$ cat src/rtl/alu_status_pkg.sv
// Shared types, bit positions and condition evaluation for the ALU status register.
package alu_status_pkg;

   localparam int unsigned FLAG_C = 0;
   localparam int unsigned FLAG_Z = 1;
   localparam int unsigned FLAG_S = 2;
   localparam int unsigned FLAG_O = 3;
   localparam int unsigned FLAG_W = 4;

   // Packed so that bit0=C, bit1=Z, bit2=S, bit3=O.
   typedef struct packed {
      logic o;
      logic s;
      logic z;
      logic c;
   } flags_t;

   typedef enum logic [3:0] {
      CondZ  = 4'd0,
      CondNz = 4'd1,
      CondC  = 4'd2,
      CondNc = 4'd3,
      CondS  = 4'd4,
      CondNs = 4'd5,
      CondO  = 4'd6,
      CondNo = 4'd7,
      CondGe = 4'd8,
      CondLt = 4'd9,
      CondGt = 4'd10,
      CondLe = 4'd11,
      CondAl = 4'd12
   } cond_e;

   typedef enum logic [1:0] {
      StRun     = 2'd0,
      StRestore = 2'd1,
      StError   = 2'd2
   } state_e;

   function automatic logic eval_cond(flags_t f, logic [3:0] sel);
      logic r;
      r = 1'b0;
      case (cond_e'(sel))
         CondZ:   r = f.z;
         CondNz:  r = !f.z;
         CondC:   r = f.c;
         CondNc:  r = !f.c;
         CondS:   r = f.s;
         CondNs:  r = !f.s;
         CondO:   r = f.o;
         CondNo:  r = !f.o;
         CondGe:  r = (f.s == f.o);
         CondLt:  r = (f.s != f.o);
         CondGt:  r = !f.z && (f.s == f.o);
         CondLe:  r = f.z || (f.s != f.o);
         CondAl:  r = 1'b1;
         default: r = 1'b0;
      endcase
      return r;
   endfunction

endpackage

$ cat src/rtl/alu_status_stack.sv
// LIFO of saved status words; the pointer counts occupied entries and rdata shows
// the entry at the pointer, i.e. the one just popped.
module alu_status_stack
   import alu_status_pkg::*;
#(
   parameter int unsigned STACK_DEPTH = 4,
   localparam int unsigned PTR_W = $clog2(STACK_DEPTH + 1)
) (
   input  logic              clk,
   input  logic              rst_n,
   input  logic              push_en,
   input  logic              pop_en,
   input  logic [FLAG_W-1:0] wdata,
   output logic [FLAG_W-1:0] rdata,
   output logic [PTR_W-1:0]  ptr,
   output logic              full,
   output logic              empty
);

   localparam int unsigned IDX_W = $clog2(STACK_DEPTH);
   localparam logic [PTR_W-1:0] DEPTH_P = PTR_W'(STACK_DEPTH);

   logic [FLAG_W-1:0] mem [STACK_DEPTH];
   logic [PTR_W-1:0]  ptr_q;
   logic [IDX_W-1:0]  idx;

   // ptr_q == STACK_DEPTH has no backing entry; park the index on 0 there.
   assign idx   = (ptr_q < DEPTH_P) ? ptr_q[IDX_W-1:0] : '0;
   assign full  = (ptr_q == DEPTH_P);
   assign empty = (ptr_q == '0);
   assign ptr   = ptr_q;
   assign rdata = mem[idx];

   always_ff @(posedge clk or negedge rst_n) begin
      if (!rst_n) begin
         ptr_q <= '0;
      end else if (push_en && !full) begin
         ptr_q <= ptr_q + PTR_W'(1);
      end else if (pop_en && !empty) begin
         ptr_q <= ptr_q - PTR_W'(1);
      end
   end

   always_ff @(posedge clk) begin
      if (push_en && !full) begin
         mem[idx] <= wdata;
      end
   end

endmodule

$ cat src/rtl/alu_status_reg.sv
// ALU status register with masked flag updates, a save/restore LIFO and condition evaluation.
// Optional sticky overflow (so_flag/so_clr) is built when ALU_STATUS_STICKY_OV_EN is defined.
module alu_status_reg
   import alu_status_pkg::*;
#(
   parameter int unsigned STACK_DEPTH = 4
) (
   input  logic       clk,
   input  logic       rst_n,
   input  logic       flag_valid,
   output logic       flag_ready,
   input  logic [2:0] opsel,
   input  logic       mode,
   input  logic       c_flag,
   input  logic       z_flag,
   input  logic       s_flag,
   input  logic       o_flag,
   input  logic       push,
   input  logic       pop,
   input  logic       err_clr,
   input  logic [3:0] cond_sel,
`ifdef ALU_STATUS_STICKY_OV_EN
   input  logic       so_clr,
   output logic       so_flag,
`endif
   output logic [3:0] flags_q,
   output logic       cond_true,
   output logic       stack_full,
   output logic       stack_empty,
   output logic       stack_err
);

   localparam int unsigned PTR_W = $clog2(STACK_DEPTH + 1);

   localparam logic [1:0] ST_RUN     = StRun;
   localparam logic [1:0] ST_RESTORE = StRestore;
   localparam logic [1:0] ST_ERROR   = StError;

   logic [1:0]        state_q, state_d;
   flags_t            status_q, status_d;
   flags_t            new_flags;
   logic              err_q, err_d;
   logic              upd_en;
   logic              stk_push, stk_pop;
   logic              stk_full, stk_empty;
   logic [FLAG_W-1:0] stk_rdata;
   logic [PTR_W-1:0]  stk_ptr;

   alu_status_stack #(
      .STACK_DEPTH (STACK_DEPTH)
   ) u_stack (
      .clk     (clk),
      .rst_n   (rst_n),
      .push_en (stk_push),
      .pop_en  (stk_pop),
      .wdata   (status_q),
      .rdata   (stk_rdata),
      .ptr     (stk_ptr),
      .full    (stk_full),
      .empty   (stk_empty)
   );

   assign flag_ready = (state_q == ST_RUN) && !pop && !push;
   assign upd_en     = flag_valid && flag_ready && (opsel != 3'b111);

   // mode=1 ops only define Z and S; C and O carry over.
   always_comb begin
      new_flags   = status_q;
      new_flags.z = z_flag;
      new_flags.s = s_flag;
      if (!mode) begin
         new_flags.c = c_flag;
         new_flags.o = o_flag;
      end
   end

   always_comb begin
      state_d  = state_q;
      status_d = status_q;
      err_d    = err_q;
      stk_push = 1'b0;
      stk_pop  = 1'b0;
      case (state_q)
         ST_RUN: begin
            if (push && pop) begin
               err_d   = 1'b1;
               state_d = ST_ERROR;
            end else if (push) begin
               if (stk_full) begin
                  err_d   = 1'b1;
                  state_d = ST_ERROR;
               end else begin
                  stk_push = 1'b1;
               end
            end else if (pop) begin
               if (stk_empty) begin
                  err_d   = 1'b1;
                  state_d = ST_ERROR;
               end else begin
                  stk_pop = 1'b1;
                  state_d = ST_RESTORE;
               end
            end else if (upd_en) begin
               status_d = new_flags;
            end
         end
         ST_RESTORE: begin
            status_d = flags_t'(stk_rdata);
            state_d  = ST_RUN;
         end
         ST_ERROR: begin
            if (err_clr) begin
               err_d   = 1'b0;
               state_d = ST_RUN;
            end
         end
         default: begin
            state_d = ST_RUN;
         end
      endcase
   end

   always_ff @(posedge clk or negedge rst_n) begin
      if (!rst_n) begin
         state_q  <= ST_RUN;
         status_q <= '0;
         err_q    <= 1'b0;
      end else begin
         state_q  <= state_d;
         status_q <= status_d;
         err_q    <= err_d;
      end
   end

   assign flags_q     = status_q;
   assign cond_true   = eval_cond(status_q, cond_sel);
   assign stack_full  = stk_full;
   assign stack_empty = stk_empty;
   assign stack_err   = err_q;

   ptr_in_range: assert property (@(posedge clk) disable iff (!rst_n)
      (stk_ptr <= PTR_W'(STACK_DEPTH)) && (stk_full == (stk_ptr == PTR_W'(STACK_DEPTH))));

`ifdef ALU_STATUS_STICKY_OV_EN
   logic so_q;

   // A new overflow wins over a clear arriving in the same cycle.
   always_ff @(posedge clk or negedge rst_n) begin
      if (!rst_n) begin
         so_q <= 1'b0;
      end else if (upd_en && !mode && o_flag) begin
         so_q <= 1'b1;
      end else if (so_clr) begin
         so_q <= 1'b0;
      end
   end

   assign so_flag = so_q;
`endif

endmodule

$ cat config.mk
export PLATFORM = asap7
export DESIGN_NAME = alu_status_reg
export DESIGN_NICKNAME = d
export VERILOG_FILES = /design/src/rtl/alu_status_pkg.sv /design/src/rtl/alu_status_stack.sv /design/src/rtl/alu_status_reg.sv
export SDC_FILE = /design/constraint.sdc
export NUM_CORES = 1
export LEC_CHECK = 0
export BUFFER_PORTS_ARGS = -buffer_cell BUFx4_ASAP7_75t_R
export CAP_MARGIN = 20
export CORE_MARGIN = 1
export CORE_UTILIZATION = 60
export CORNER = WC
export CTS_CLUSTER_DIAMETER = 40
export CTS_CLUSTER_SIZE = 40
export DETAILED_ROUTE_END_ITERATION = 10
export MAX_ROUTING_LAYER = M5
export PLACE_DENSITY = 0.84
export SETUP_SLACK_MARGIN = 20.0
export SYNTH_ARGS = -nofsm -noshare
export SYNTH_HDL_FRONTEND = slang
export SYNTH_HIERARCHICAL = 1
export SYNTH_MINIMUM_KEEP_SIZE = 0
export SYNTH_SLANG_ARGS = --single-unit
$ cat constraint.sdc
# times in ps, capacitances in fF
create_clock -name clk -period 870 [get_ports clk]
set_clock_uncertainty 5 [all_clocks]
set_input_delay 43.5 -clock clk [delete_from_list [all_inputs] [get_ports clk]]
set_output_delay 43.5 -clock clk [all_outputs]
set_load 0.5 [all_outputs]
# Word-level counts from Yosys, hierarchy flattened
# Memories as Yosys holds them, arrays and structs flattened.
# Cells that the tools add are included.
# totals
regBits,10
out_inout_bits,9
mem_count,1
ramBits,16
input_bits,18
# op_classes
n_reduce_logical,27
n_eq_ne,27
n_mux,36
addsub,2
n_lt_le_gt_ge,1
# mem_list
memory,words,width,rd,rd_ports_with_merged_regs,wr,line,text
u_stack.mem,4,4,1,0,1,alu_status_stack.sv:23,logic [FLAG_W-1:0] mem [STACK_DEPTH];
# ops
cell,count
$eq A4 B4 Y1 const B,5
$mux W1,19
$eq A4 B3 Y1 const B,4
$mux W4,4
$mux W2,7
$pmux W1 S13,1
$ne A2 B2 Y1 const B,6
$reduce_and A5 Y1,2
$eq A4 B2 Y1 const B,2
$logic_and A1 B1 Y1,8
$logic_not A1 Y1,8
$ne A4 B2 Y1 const B,2
$pmux W4 S2,1
$mux W3,2
$reduce_and A6 Y1,1
$reduce_bool A2 Y1,3
$eq A4 B1 Y1 const B,1
$logic_not A4 Y1,1
$ne A4 B3 Y1 const B,1
$pmux W2 S2,1
$add A3 B1 Y3 const B,1
$eq A3 B3 Y1 const B,1
$logic_not A3 Y1,1
$lt A3 B3 Y1 const B,1
10 further kinds,10

# Longest topological paths before layout
# Gate-level depths: netlist of run 1.
# depth
word_depth,10
depth_mapped,10
mapped_depth_nobuf,8

# Modules after synthesis
# The synthesis of run 1 kept the hierarchy.
# by_module_without_submodules
module,seq_area_each_um2,area_per_inst_um2,cells_each,instances
alu_status_stack,5.803,15.076,114,1
alu_status_reg,2.654,9.798,80,1

# Least setup slack after synthesis of run 1
# Ideal clock, no wire load.
# synth_path
path_type,reg-to-reg
start,register u_stack.ptr_q[0] (netlist: u_stack/ptr[0])
end,memory u_stack.mem[3][0]
setup_slack_ps,417.1
stages_incl_launch_ff,11
period_less_slack_ps,452.9
setup_time_ps,28.4
arrival_time_ps,419.4
required_ps,836.6
path_cell_list,DFFASRHQNx1 > BUFx6f > AND3x1 > INVx1 > AND3x1 > BUFx6f > INVx2 > OR4x1 > BUFx6f > NAND2x1 > OA21x2
# synth_via
elab_chain_len,8
word_cells_on_any_way,11
cone_classes,1 x order compare; 1 x eq/ne; 7 x mux; 2 x reduce/logical
# synth_rtl
element,line,text
from (decl),alu_status_stack.sv:24,logic [PTR_W-1:0] ptr_q;
from (signal assigned),alu_status_stack.sv:38,ptr_q <= ptr_q + PTR_W'(1);
from (signal assigned),alu_status_stack.sv:40,ptr_q <= ptr_q - PTR_W'(1);
$eq A3 B3 Y1,alu_status_stack.sv:29,assign full = (ptr_q == DEPTH_P);
net stack_full,alu_status_reg.sv:28,"output logic stack_full,"
$mux W1,alu_status_reg.sv:89,if (stk_full) begin
$mux W1,alu_status_reg.sv:88,end else if (push) begin
$mux W1,alu_status_reg.sv:85,if (push && pop) begin
$mux W1,alu_status_reg.sv:83,case (state_q)
net stk_push,alu_status_reg.sv:44,"logic stk_push, stk_pop;"
$logic_and A1 B1 Y1,alu_status_stack.sv:45,if (push_en && !full) begin
$mux W1,alu_status_stack.sv:45,
$mux W1 (implied by the code),alu_status_stack.sv:46,mem[idx] <= wdata;
to (decl),alu_status_stack.sv:23,
# The timed path passes the listed nets, and every way through them passes these cells.

# Final worst setup path of run 1
# layout_path
start,register u_stack.ptr_q[2] (netlist: u_stack/ptr[2])
end,memory u_stack.mem[3][0]
# layout_via
elab_chain_len,8
word_cells_on_any_way,11
cone_classes,1 x order compare; 1 x eq/ne; 7 x mux; 2 x reduce/logical
# layout_rtl
element,line
$eq A3 B3 Y1,alu_status_stack.sv:29
$mux W1,alu_status_reg.sv:89
$mux W1,alu_status_reg.sv:88
$mux W1,alu_status_reg.sv:85
$mux W1,alu_status_reg.sv:83
net stk_push,alu_status_reg.sv:44
$logic_and A1 B1 Y1,alu_status_stack.sv:45
$mux W1,alu_status_stack.sv:45
$mux W1 (implied by the code),alu_status_stack.sv:46
# The timed path passes the listed nets, and every way through them passes these cells.

==> flow_summary_export.csv, run 1 <==
group,metric,value,unit
sta,fin_crit_sh,63.94,%
worst_setup_path,crit-reg2reg-capture,"u_stack/mem[3][0]$_DFFE_PP_",
grt,grt_pass1_vias,1623,
worst_setup_path,setup.worst_path.class,"reg -> reg",
clocking,htree_levels,1,
worst_setup_path,crit_family,"simple AND/OR/NAND/NOR gates",
route,wl,444,um
die,ios,27,
die,die_h,8.438,um
yosys,synthFlopType,"DFFHQNx1",
clocking,cts_root_buf,"BUFx2",
yosys,synth_most_common_cell,"NAND2x1",
clocking,cts_buffers,3,
worst_setup_path,rrSetupSlack,314,ps
sta,fin_hold_ws,4.978,ps
sta,hold_violations,0,
place,place_inst,261,
sta,max_slew_margin,44.07,%
yosys,netlist.area_leader.share,18.76,%
worst_setup_path,cp_data_required_time,928,ps
final_layout,instances_no_fill,269,
final_layout,area_growth,11.84,%
yosys,avgSynthCellArea,0.1282,sq um
sta,fin_crit,556.3,ps
yosys,synth_warnings,33,
yosys,yosys-top-cells-count,"20 x NAND2x1, 19 x AO21x1, 18 x INVx1",
yosys,synth_cell_types,35,
yosys,async_reset_ff_share,38.46,%
worst_setup_path,crit_chain,"INVx2 -> AND3x1 -> INVx1 -> AND3x1 -> INVx2 -> OR4x1 -> NAND2x1 -> OA21x2",
die,core,39.57,sq um
yosys,synth_cells,194,
worst_setup_path,cp_slowest_cell,"DFFASRHQNx1",
die,dieArea,71.20,sq um
die,floorplan.initialDensity,62.86,%
clocking,clockBufferDepth,2,
die,std_cell_rows,23,
clocking,cts.sinks,26,
yosys,seq_area_frac_synth,34.00,%
grt,grt_max_degree,16,
clocking,cts_tree,"built",
route,drc,0,
clocking,clk_pin_slew_worst_paths,71,ps
worst_setup_path,path_max_fanout,13,
worst_setup_path,r2r_start,"u_stack/ptr[2]$_DFFE_PN0P_",
sta,fmax,1798,MHz
sta,slew_violations,0,
worst_setup_path,critPathLaunchType,"flop",
worst_setup_path,r2r_cells,8,
clocking,insertion_delay,76,ps
clocking,ctsResizeCount,0,
hold_path,min_path_type,"in -> async",
final_layout,drive_above_1_share,34.53,%
place,gp_congestion,0.6111,
route,drtIter0Drc,46,
worst_setup_path,crit_path_start,"u_stack/ptr[2]$_DFFE_PN0P_",
grt,grtUsageTotal,10.43,%
yosys,synthesis.area,24.87,sq um
place,io_buffer_count,26,
sta,fin_tns_setup,0,ps
sta,setup_viol,0,
route,wl_per_cell,1.651,um
worst_setup_path,worstSetupEndpointType,"flop",
route,drt-vias-per-instance,6.572,
pwr,p_per_area,5981,nW/um^2
pwr,power_leakage,285.9,nW
worst_setup_path,critPathArrivalTime,615,ps
sta,worst_slew_pin_slew,179.0,ps
sta,rsz0062_at_grt,"no",
route,dr_total_vias,1768,
job,cap_violations,0,
pwr,irDropWorstVdd,0.002023,V
grt,grt_pass1_wl,719,um
yosys,synth_seq_cells,26,
place,dp_hpwl,357.1,um
yosys,synth_area_leader_cell,"DFFHQNx1",
final_layout,nets,242,
final_layout,antennaDiodeCount,0,
grt,grt_overflow_total,0,
route,first_pass_iters,3,
outcome,outcome,"completed",
die,dieWidth,8.438,um
route,ant_nets,0,
worst_setup_path,timing.critical_path.buf_inv,3,
worst_setup_path,max_stage_delay,164,ps
yosys,synthTopCellsByArea,"DFFHQNx1 19%, DFFASRHQNx1 15%, NAND2x1 7.0%",
[layout by cell type (no fill, tap or decap), drive strengths merged]
master,n
AND2,9
AND3,8
AND4,8
AND5,1
AO21,23
AO221,4
AO32,3
AOI21,3
AOI221,1
BUF,33
DFFASRHQN,10
DFFHQN,16
INV,25
NAND2,20
NAND3,1
NOR2,14
NOR3,1
OA21,11
OA211,2
OA22,2
OAI21,6
OR2,4
OR3,4
OR4,2
TIEHI,10
XOR2,2
[flip-flops by register name, summed over array words and instances, names as in the netlist]
name	count
flags_q	4
stack_err	1
u_stack/mem	16
u_stack/ptr	3
state_q	2
[metal layers]
| metal | vias to the layer above | track usage [%] | routed length [um] |
|---|---|---|---|
| M4 | 14 | 1.321 | 25 |
| M2 | 945 | 17.56 | 176 |
| M6 | 0 | - | 0 |
| M5 | 0 | 2.142 | 14 |
| M3 | 107 | 17.46 | 227 |
| M1 | 702 | - | - |
| M7 | - | - | 0 |
[worst min-delay path: cells and delay by family]
| family | cells | cell delay, ps |
|---|---|---|
| buf+inv | 3 | 101 |
[worst max path at each step]
| stage | endpoint | slack (ps) | cells past startpoint |
|---|---|---|---|
| after floorplan | u_stack/mem[3][0]$_DFFE_PP_ | 417 | 10 |
| after global routing | u_stack/mem[3][0]$_DFFE_PP_ | 290 | 8 |
| after detailed placement | u_stack/mem[3][0]$_DFFE_PP_ | 321 | 8 |
| after global placement | u_stack/mem[3][1]$_DFFE_PP_ | 341 | 8 |
| after CTS | u_stack/mem[3][0]$_DFFE_PP_ | 315 | 8 |
| final | u_stack/mem[3][0]$_DFFE_PP_ | 314 | 8 |
[area by class of cell]
class	count	area (sq um)
Multi-Input combinational cell	129	13.12
Fill cell	221	11.75
Sequential cell	26	8.456
Timing Repair Buffer	30	2.945
Tap cell	46	1.341
Inverter	24	1.225
Tie cell	10	0.4374
Clock buffer	3	0.2187
Clock inverter	1	0.07290
[kinds of logic (layout without fill, tap and decap cells)]
kind of cell | count (synthesis) | after routing | share of synthesized area, %
compound gates | 55 | 55 | 23.74
xor+xnor | 2 | 2 | 1.290
buf+inv | 37 | 58 | 12.90
flops | 26 | 26 | 34.00
other cells | 2 | 10 | 0.3517
simple gates | 72 | 72 | 27.73
[where the power goes]
part	leakage (nW)	switching [mW]	internal, mW
combinational	207	0.0358	0.0494
sequential	75.1	0.0182	0.0509
clock	3.89	0.00854	0.00324
[per-stage QoR]
step	util (%)	total power, mW	setup WS (ps)	area, sq um
after floorplan	-	0.1462	417.1	25.22
after global placement	68.83	0.1526	341.3	27.24
after detailed placement	68.83	0.1547	320.7	27.24
after CTS	70.30	0.1661	315.1	27.82
after global routing	70.30	0.1720	289.5	27.82
final	70.30	0.1664	313.7	27.82
[repair_timing]
item | in CTS | in global routing
setup buffers | 0 | 0
hold endpoints to repair | 12 | 0
hold buffers | 4 | 0
Note: power is estimated with default switching activity, not from simulation.
==> run 2, diff against run 1 <==
Settings changed: ABC_AREA set to 1, CORE_UTILIZATION 60 to 52, PLACE_DENSITY 0.84 to 0.77.
Clock period 870 ps to 460 ps, I/O delays scaled along.
==> flow_summary_export.csv, run 2 <==
group,metric,value,unit
grt,grtUsageTotal,8.581,%
sta,fin_crit_sh,93.90,%
clocking,htree_levels,1,
final_layout,fillerInstances,286,
die,floorplan.initialDensity,53.67,%
yosys,synthTopCellsByArea,"DFFHQNx1 17%, DFFASRHQNx1 14%, AO21x1 13%",
die,dieArea,84.38,sq um
route,first_pass_iters,2,
clocking,cts_root_buf,"BUFx2",
clocking,clk_pin_slew_worst_paths,74,ps
route,wl,442,um
clocking,insertion_delay,78,ps
yosys,synthesis.area,26.86,sq um
sta,finalWorstSetupSlack,28.05,ps
job,cap_violations,0,
yosys,synth_area_leader_cell,"DFFHQNx1",
route,drtIter0Drc,36,
worst_setup_path,crit_family,"simple AND/OR/NAND/NOR gates",
die,die_h,9.186,um
route,wl_m4,24,um
hold_path,min_path_type,"in -> async",
clocking,clockBufferDepth,2,
die,core,50.04,sq um
clocking,cts_buffers,3,
die,std_cell_rows,26,
yosys,netlist.area_leader.share,17.37,%
route,drc,0,
die,dieWidth,9.186,um
outcome,outcome,"completed",
final_layout,largest_reg_flops,16,
sta,slew_violations,0,
final_layout,nets,284,
place,dp_slack,17.26,ps
worst_setup_path,timing.critical_path.buf_inv,1,
grt,grt_max_degree,16,
yosys,synth_warnings,33,
pwr,power_leakage,343.4,nW
sta,worst_slew_pin_slew,109.4,ps
worst_setup_path,crit_chain,"NAND2x2 -> NOR2x1 -> NOR2x1 -> NAND3x1 -> INVx2 -> OAI21x1 -> OR3x2 -> AND2x4 -> NOR2x2",
pwr,p_per_area,11080,nW/um^2
sta,fin_hold_ws,3.717,ps
final_layout,final_cell_mix,"39 x AO21x1, 29 x NOR2x1, 26 x BUFx4",
worst_setup_path,max_stage_delay,121,ps
route,wl_per_cell,1.394,um
place,dp_hpwl,347.7,um
final_layout,multiInputGateArea,15.83,sq um
yosys,synth_cells,210,
sta,fmax,2315,MHz
grt,grt_pass1_vias,1710,
worst_setup_path,path_common_cell,"NOR2x1",
route,m2_length,184,um
worst_setup_path,path_max_fanout,8,
final_layout,final_common_cell,"AO21x1",
yosys,synth_cell_types,27,
route,ant_nets,0,
yosys,avgSynthCellArea,0.1279,sq um
sta,setup_viol,0,
worst_setup_path,cp_data_required_time,521,ps
die,ios,27,
route,dr_total_vias,1845,
route,drt-vias-per-instance,5.820,
final_layout,regArea,8.456,sq um
yosys,synth_most_common_cell,"AO21x1",
sta,rsz0062_at_grt,"yes",
grt,grt_overflow_total,0,
final_layout,drive_above_1_share,36.98,%
worst_setup_path,worstSetupEndpointType,"flop",
worst_setup_path,critPathArrivalTime,493,ps
sta,hold_violations,0,
sta,max_slew_margin,65.82,%
yosys,synth_seq_cells,26,
final_layout,top_register,"u_stack/mem",
clocking,cts.sinks,26,
worst_setup_path,cp_slowest_cell,"DFFASRHQNx1",
worst_setup_path,setup.worst_path.class,"reg -> reg",
yosys,yosys-top-cells-count,"39 x AO21x1, 29 x NOR2x1, 16 x DFFHQNx1",
sta,fin_crit,431.9,ps
clocking,cts_tree,"built",
place,io_buffer_count,26,
route,route.m3.wl,220,um
final_layout,area_growth,20.69,%
place,gp_congestion,0.5578,
yosys,async_reset_ff_share,38.46,%
yosys,seq_area_frac_synth,31.49,%
worst_setup_path,critPathLaunchType,"flop",
sta,fin_tns_setup,0,ps
pwr,irDropWorstVdd,0.002839,V
final_layout,antennaDiodeCount,0,
yosys,synthFlopType,"DFFHQNx1",
grt,grt_pass1_wl,738,um
-- run 2: changes by cell type in the layout (fill, tap and decap cells not counted), moves of 8 or more --
| cell | before | now |
|---|---|---|
| BUFx2 | 7 | 24 |
| NAND2x2 | 0 | 8 |
| OA21x2 | 11 | 2 |
| AO21x1 | 19 | 39 |
| NOR2x1 | 13 | 29 |
-- run 2: worst reg2reg max path: cells and delay by family (launching register included) --
| kind | cells | stage delay, ps |
|---|---|---|
| flip-flops | 1 | 121 |
| buffers and inverters | 1 | 25 |
| AO/OA/AOI/OAI | 1 | 24 |
| AND/OR/NAND/NOR | 7 | 244 |
-- run 2: final timing paths --
check | start | cells past startpoint | slack (ps) | endpoint
setup / recovery | u_stack/ptr[0]$_DFFE_PN0P_ | 9 | 28 | u_stack/mem[0][0]$_DFFE_PP_
hold / removal | rst_n | 4 | 4 | u_stack/ptr[1]$_DFFE_PN0P_
setup reg to reg | u_stack/ptr[0]$_DFFE_PN0P_ | 9 | 28 | u_stack/mem[0][0]$_DFFE_PP_
hold reg to reg | stack_err$_DFFE_PN0P_ | 1 | 77 | stack_err$_DFFE_PN0P_
max in group asynchronous | rst_n | 4 | 413 | flags_q[0]$_DFFE_PN0P_
min in group clk | err_clr | 5 | 7 | state_q[1]$_DFFE_PN0P_
-- run 2: timing repair --
item / in CTS / in global routing
gates resized for setup: 3 / 6
hold buffers: 8 / 0
setup endpoints to repair: 8 / 8
setup buffers: 2 / 7
endpoints found under the hold margin: 14 / 0
gates cloned: 0 / 0
pin swaps: 0 / 3
-- run 2: per-layer routing --
layer	GRT usage, %	part of all wire (%)
M7	-	0
M6	-	0
M5	1.802	2.7
M4	1.485	5.4
M3	13.10	50
M2	15.51	42
-- run 2: layout make-up --
class / instances / area share [%]
inverter: 22 / 3.869
timing repair buffer: 52 / 14.26
clock buffer: 3 / 0.6748
clock inverter: 1 / 0.2249
tap: 52 / 4.678
tie: 10 / 1.350
sequential: 26 / 26.09
multi-input combinational: 151 / 48.85
-- run 2: stage by stage --
step / total power [mW] / instances / cell area (sq um) / utilization (%)
finish: 0.3592 / 317 / 32.41 / 64.77
global route: 0.3733 / 317 / 32.41 / 64.77
CTS: 0.3515 / 310 / 31.77 / 63.49
detailed placement: 0.3259 / 296 / 30.69 / 61.33
global placement: 0.3241 / 296 / 30.69 / 61.33
floorplan: 0.3036 / 218 / 27.19 / -
-- run 2: kinds of logic (layout without fill, tap and decap cells) --
| family | after synthesis | after routing | synth area share [%] |
|---|---|---|---|
| flops | 26 | 26 | 31.49 |
| compound gates | 62 | 62 | 22.58 |
| buf+inv | 31 | 78 | 9.501 |
| other cells | 2 | 10 | 0.3257 |
| simple gates | 85 | 85 | 33.71 |
| xor+xnor | 4 | 4 | 2.389 |
-- run 2: report_power, final --
group	total (mW)	internal, mW	switching, mW	leakage (nW)
Combinational	0.219	0.110	0.108	264
Clock	0.0229	0.00613	0.0167	3.89
Sequential	0.118	0.0963	0.0214	75.1
Total	0.359	0.213	0.146	343
==> run 3, diff against run 2 <==
Settings changed: CORE_UTILIZATION 52 to 45, PLACE_DENSITY 0.77 to 0.69.
==> flow_summary_export.csv, run 3 (synthesis gave the netlist of run 2 again) <==
group,metric,value,unit
sta,rsz0062_at_grt,"yes",
route,drtIter0Drc,15,
sta,fin_crit,428.7,ps
worst_setup_path,path_max_fanout,5,
pwr,combinationalPowerShare,61.9,%
grt,grt_pass1_vias,1799,
worst_setup_path,path_common_cell,"NOR2x1",
route,drc,0,
sta,setup_viol,0,
place,io_buffer_count,26,
final_layout,antennaDiodeCount,0,
worst_setup_path,cp_slowest_cell,"DFFASRHQNx1",
pwr,switchingPower,0.1470,mW
pwr,clkPwrFrac,6.2,%
pwr,p_total,0.3624,mW
final_layout,final_cell_mix,"39 x AO21x1, 29 x NOR2x1, 27 x BUFx2",
worst_setup_path,timing.critical_path.buf_inv,3,
route,dr_total_vias,1844,
sta,fin_hold_ws,2.902,ps
clocking,clockBufferDepth,2,
die,dieWidth,9.725,um
route,wl,458,um
final_layout,drive_above_1_share,37.83,%
grt,grt_max_degree,16,
die,die_h,9.725,um
route,first_pass_iters,2,
worst_setup_path,setup.worst_path.class,"reg -> reg",
worst_setup_path,critPathLaunchType,"flop",
sta,worst_slew_pin_slew,116.4,ps
clocking,htree_levels,1,
pwr,p_seq_share,31.9,%
die,floorplan.initialDensity,46.33,%
pwr,p_per_area,11050,nW/um^2
sta,fin_crit_sh,93.19,%
pwr,intPower,0.2150,mW
pwr,swShare,40.56,%
clocking,insertion_delay,79,ps
sta,max_slew_margin,63.62,%
worst_setup_path,crit_chain,"BUFx6f -> NOR2x1 -> NOR2x1 -> NAND3x1 -> INVx2 -> BUFx2 -> AND2x2 -> AOI21x1 -> XOR2x2 -> OAI21x1",
place,gp_congestion,0.5583,
die,core,57.97,sq um
grt,grt_pass1_wl,767,um
grt,grt_overflow_total,0,
route,drt-vias-per-instance,5.709,
die,std_cell_rows,28,
worst_setup_path,cp_data_required_time,511,ps
worst_setup_path,max_stage_delay,105,ps
final_layout,nets,286,
die,ios,27,
final_layout,post-route-cell-area,32.81,sq um
route,ant_nets,0,
final_layout,largest_reg_flops,16,
grt,grt.busiest_layer,"M2",
sta,fmax,2333,MHz
pwr,power_leakage,349.7,nW
grt,grtUsagem4,1.687,%
grt,use_m2,12.88,%
hold_path,min_path_type,"in -> reg",
clocking,cts_buffers,3,
final_layout,multiInputGateArea,15.83,sq um
worst_setup_path,worstSetupEndpointType,"flop",
worst_setup_path,crit_family,"simple AND/OR/NAND/NOR gates",
place,dp_hpwl,348.9,um
clocking,cts_tree,"built",
job,cap_violations,0,
final_layout,regArea,8.456,sq um
final_layout,final_common_cell,"AO21x1",
clocking,clk_pin_slew_worst_paths,76,ps
sta,hold_violations,0,
clocking,cts_root_buf,"BUFx2",
sta,fin_tns_setup,0,ps
grt,grtUsageTotal,7.910,%
sta,slew_violations,0,
worst_setup_path,critPathArrivalTime,479,ps
die,dieArea,94.58,sq um
route,wl_per_cell,1.418,um
outcome,outcome,"completed",
clocking,cts.sinks,26,
grt,grtUsagem3,12.56,%
final_layout,area_growth,22.15,%
final_layout,fillerInstances,311,
place,dpl_cell_area,30.75,sq um
pwr,irDropWorstVdd,0.002860,V
final_layout,top_register,"u_stack/mem",
==> run 3: cell count changes in the layout (fill, tap and decap cells not counted) <==
cell | before | now
INVx3 | 3 | 4
INVx1 | 11 | 10
BUFx3 | 5 | 2
BUFx6f | 0 | 2
BUFx2 | 24 | 27
==> run 3: worst min-delay path: cells and delay by family <==
kind,cells,cell delay [ps]
AND/OR/NAND/NOR,2,44
AO/OA/AOI/OAI,1,26
buffers and inverters,1,34
==> run 3: final cells by class <==
cell class	instances	area share [%]
Inverter	22	3.911
Sequential cell	26	25.78
Clock buffer	3	0.6667
Clock inverter	1	0.2222
Timing Repair Buffer	54	14.84
Multi-Input combinational cell	151	48.27
Tie cell	10	1.333
Tap cell	56	4.978
==> run 3: power by group through the flow <==
| stage | Combinational [mW] | Sequential, mW | Clock (mW) |
|---|---|---|---|
| 5_1_grt | 0.236 | 0.117 | 0.0246 |
| 2_1_floorplan | 0.188 | 0.115 | 0 |
| 3_5_place_dp | 0.209 | 0.117 | 0 |
| 3_3_place_gp | 0.208 | 0.117 | 0 |
| 4_1_cts | 0.213 | 0.115 | 0.0231 |
| 6_report | 0.224 | 0.116 | 0.0225 |
==> run 3: through the flow <==
stage          util (%)  worst slack, ps  cells
6_report          56.59            31.35    323
5_1_grt           56.59            17.02    323
4_1_cts           55.03            19.95    313
3_5_place_dp      53.04            4.921    299
3_3_place_gp      53.04            14.06    299
2_1_floorplan         -            16.70    218
==> run 3: per-layer routing <==
layer | share of wire, % | wire [um]
M3 | 52 | 236
M5 | 3.7 | 17
M2 | 39 | 178
M4 | 5.9 | 27
M6 | 0 | 0
M7 | 0 | 0
==> run 3: final timing paths <==
kind	startpoint	to	slack (ps)	depth (start not counted)
worst min register to register	stack_err$_DFFE_PN0P_	stack_err$_DFFE_PN0P_	76	1
worst max-delay path	u_stack/ptr[2]$_DFFE_PN0P_	u_stack/ptr[1]$_DFFE_PN0P_	31	10
worst max register to register	u_stack/ptr[2]$_DFFE_PN0P_	u_stack/ptr[1]$_DFFE_PN0P_	31	10
worst min-delay path	mode	flags_q[3]$_DFFE_PN0P_	3	4
min in group asynchronous	rst_n	flags_q[2]$_DFFE_PN0P_	23	5
max in group asynchronous	rst_n	u_stack/ptr[0]$_DFFE_PN0P_	387	5
==> run 3: timing repair <==
action | 4_1_cts | 5_1_grt
endpoints found under the setup margin | 6 | 8
endpoints found under the hold margin | 14 | 0
gates resized for setup | 4 | 7
pin swaps | 1 | 2
setup buffers | 1 | 10
hold buffers | 9 | 0
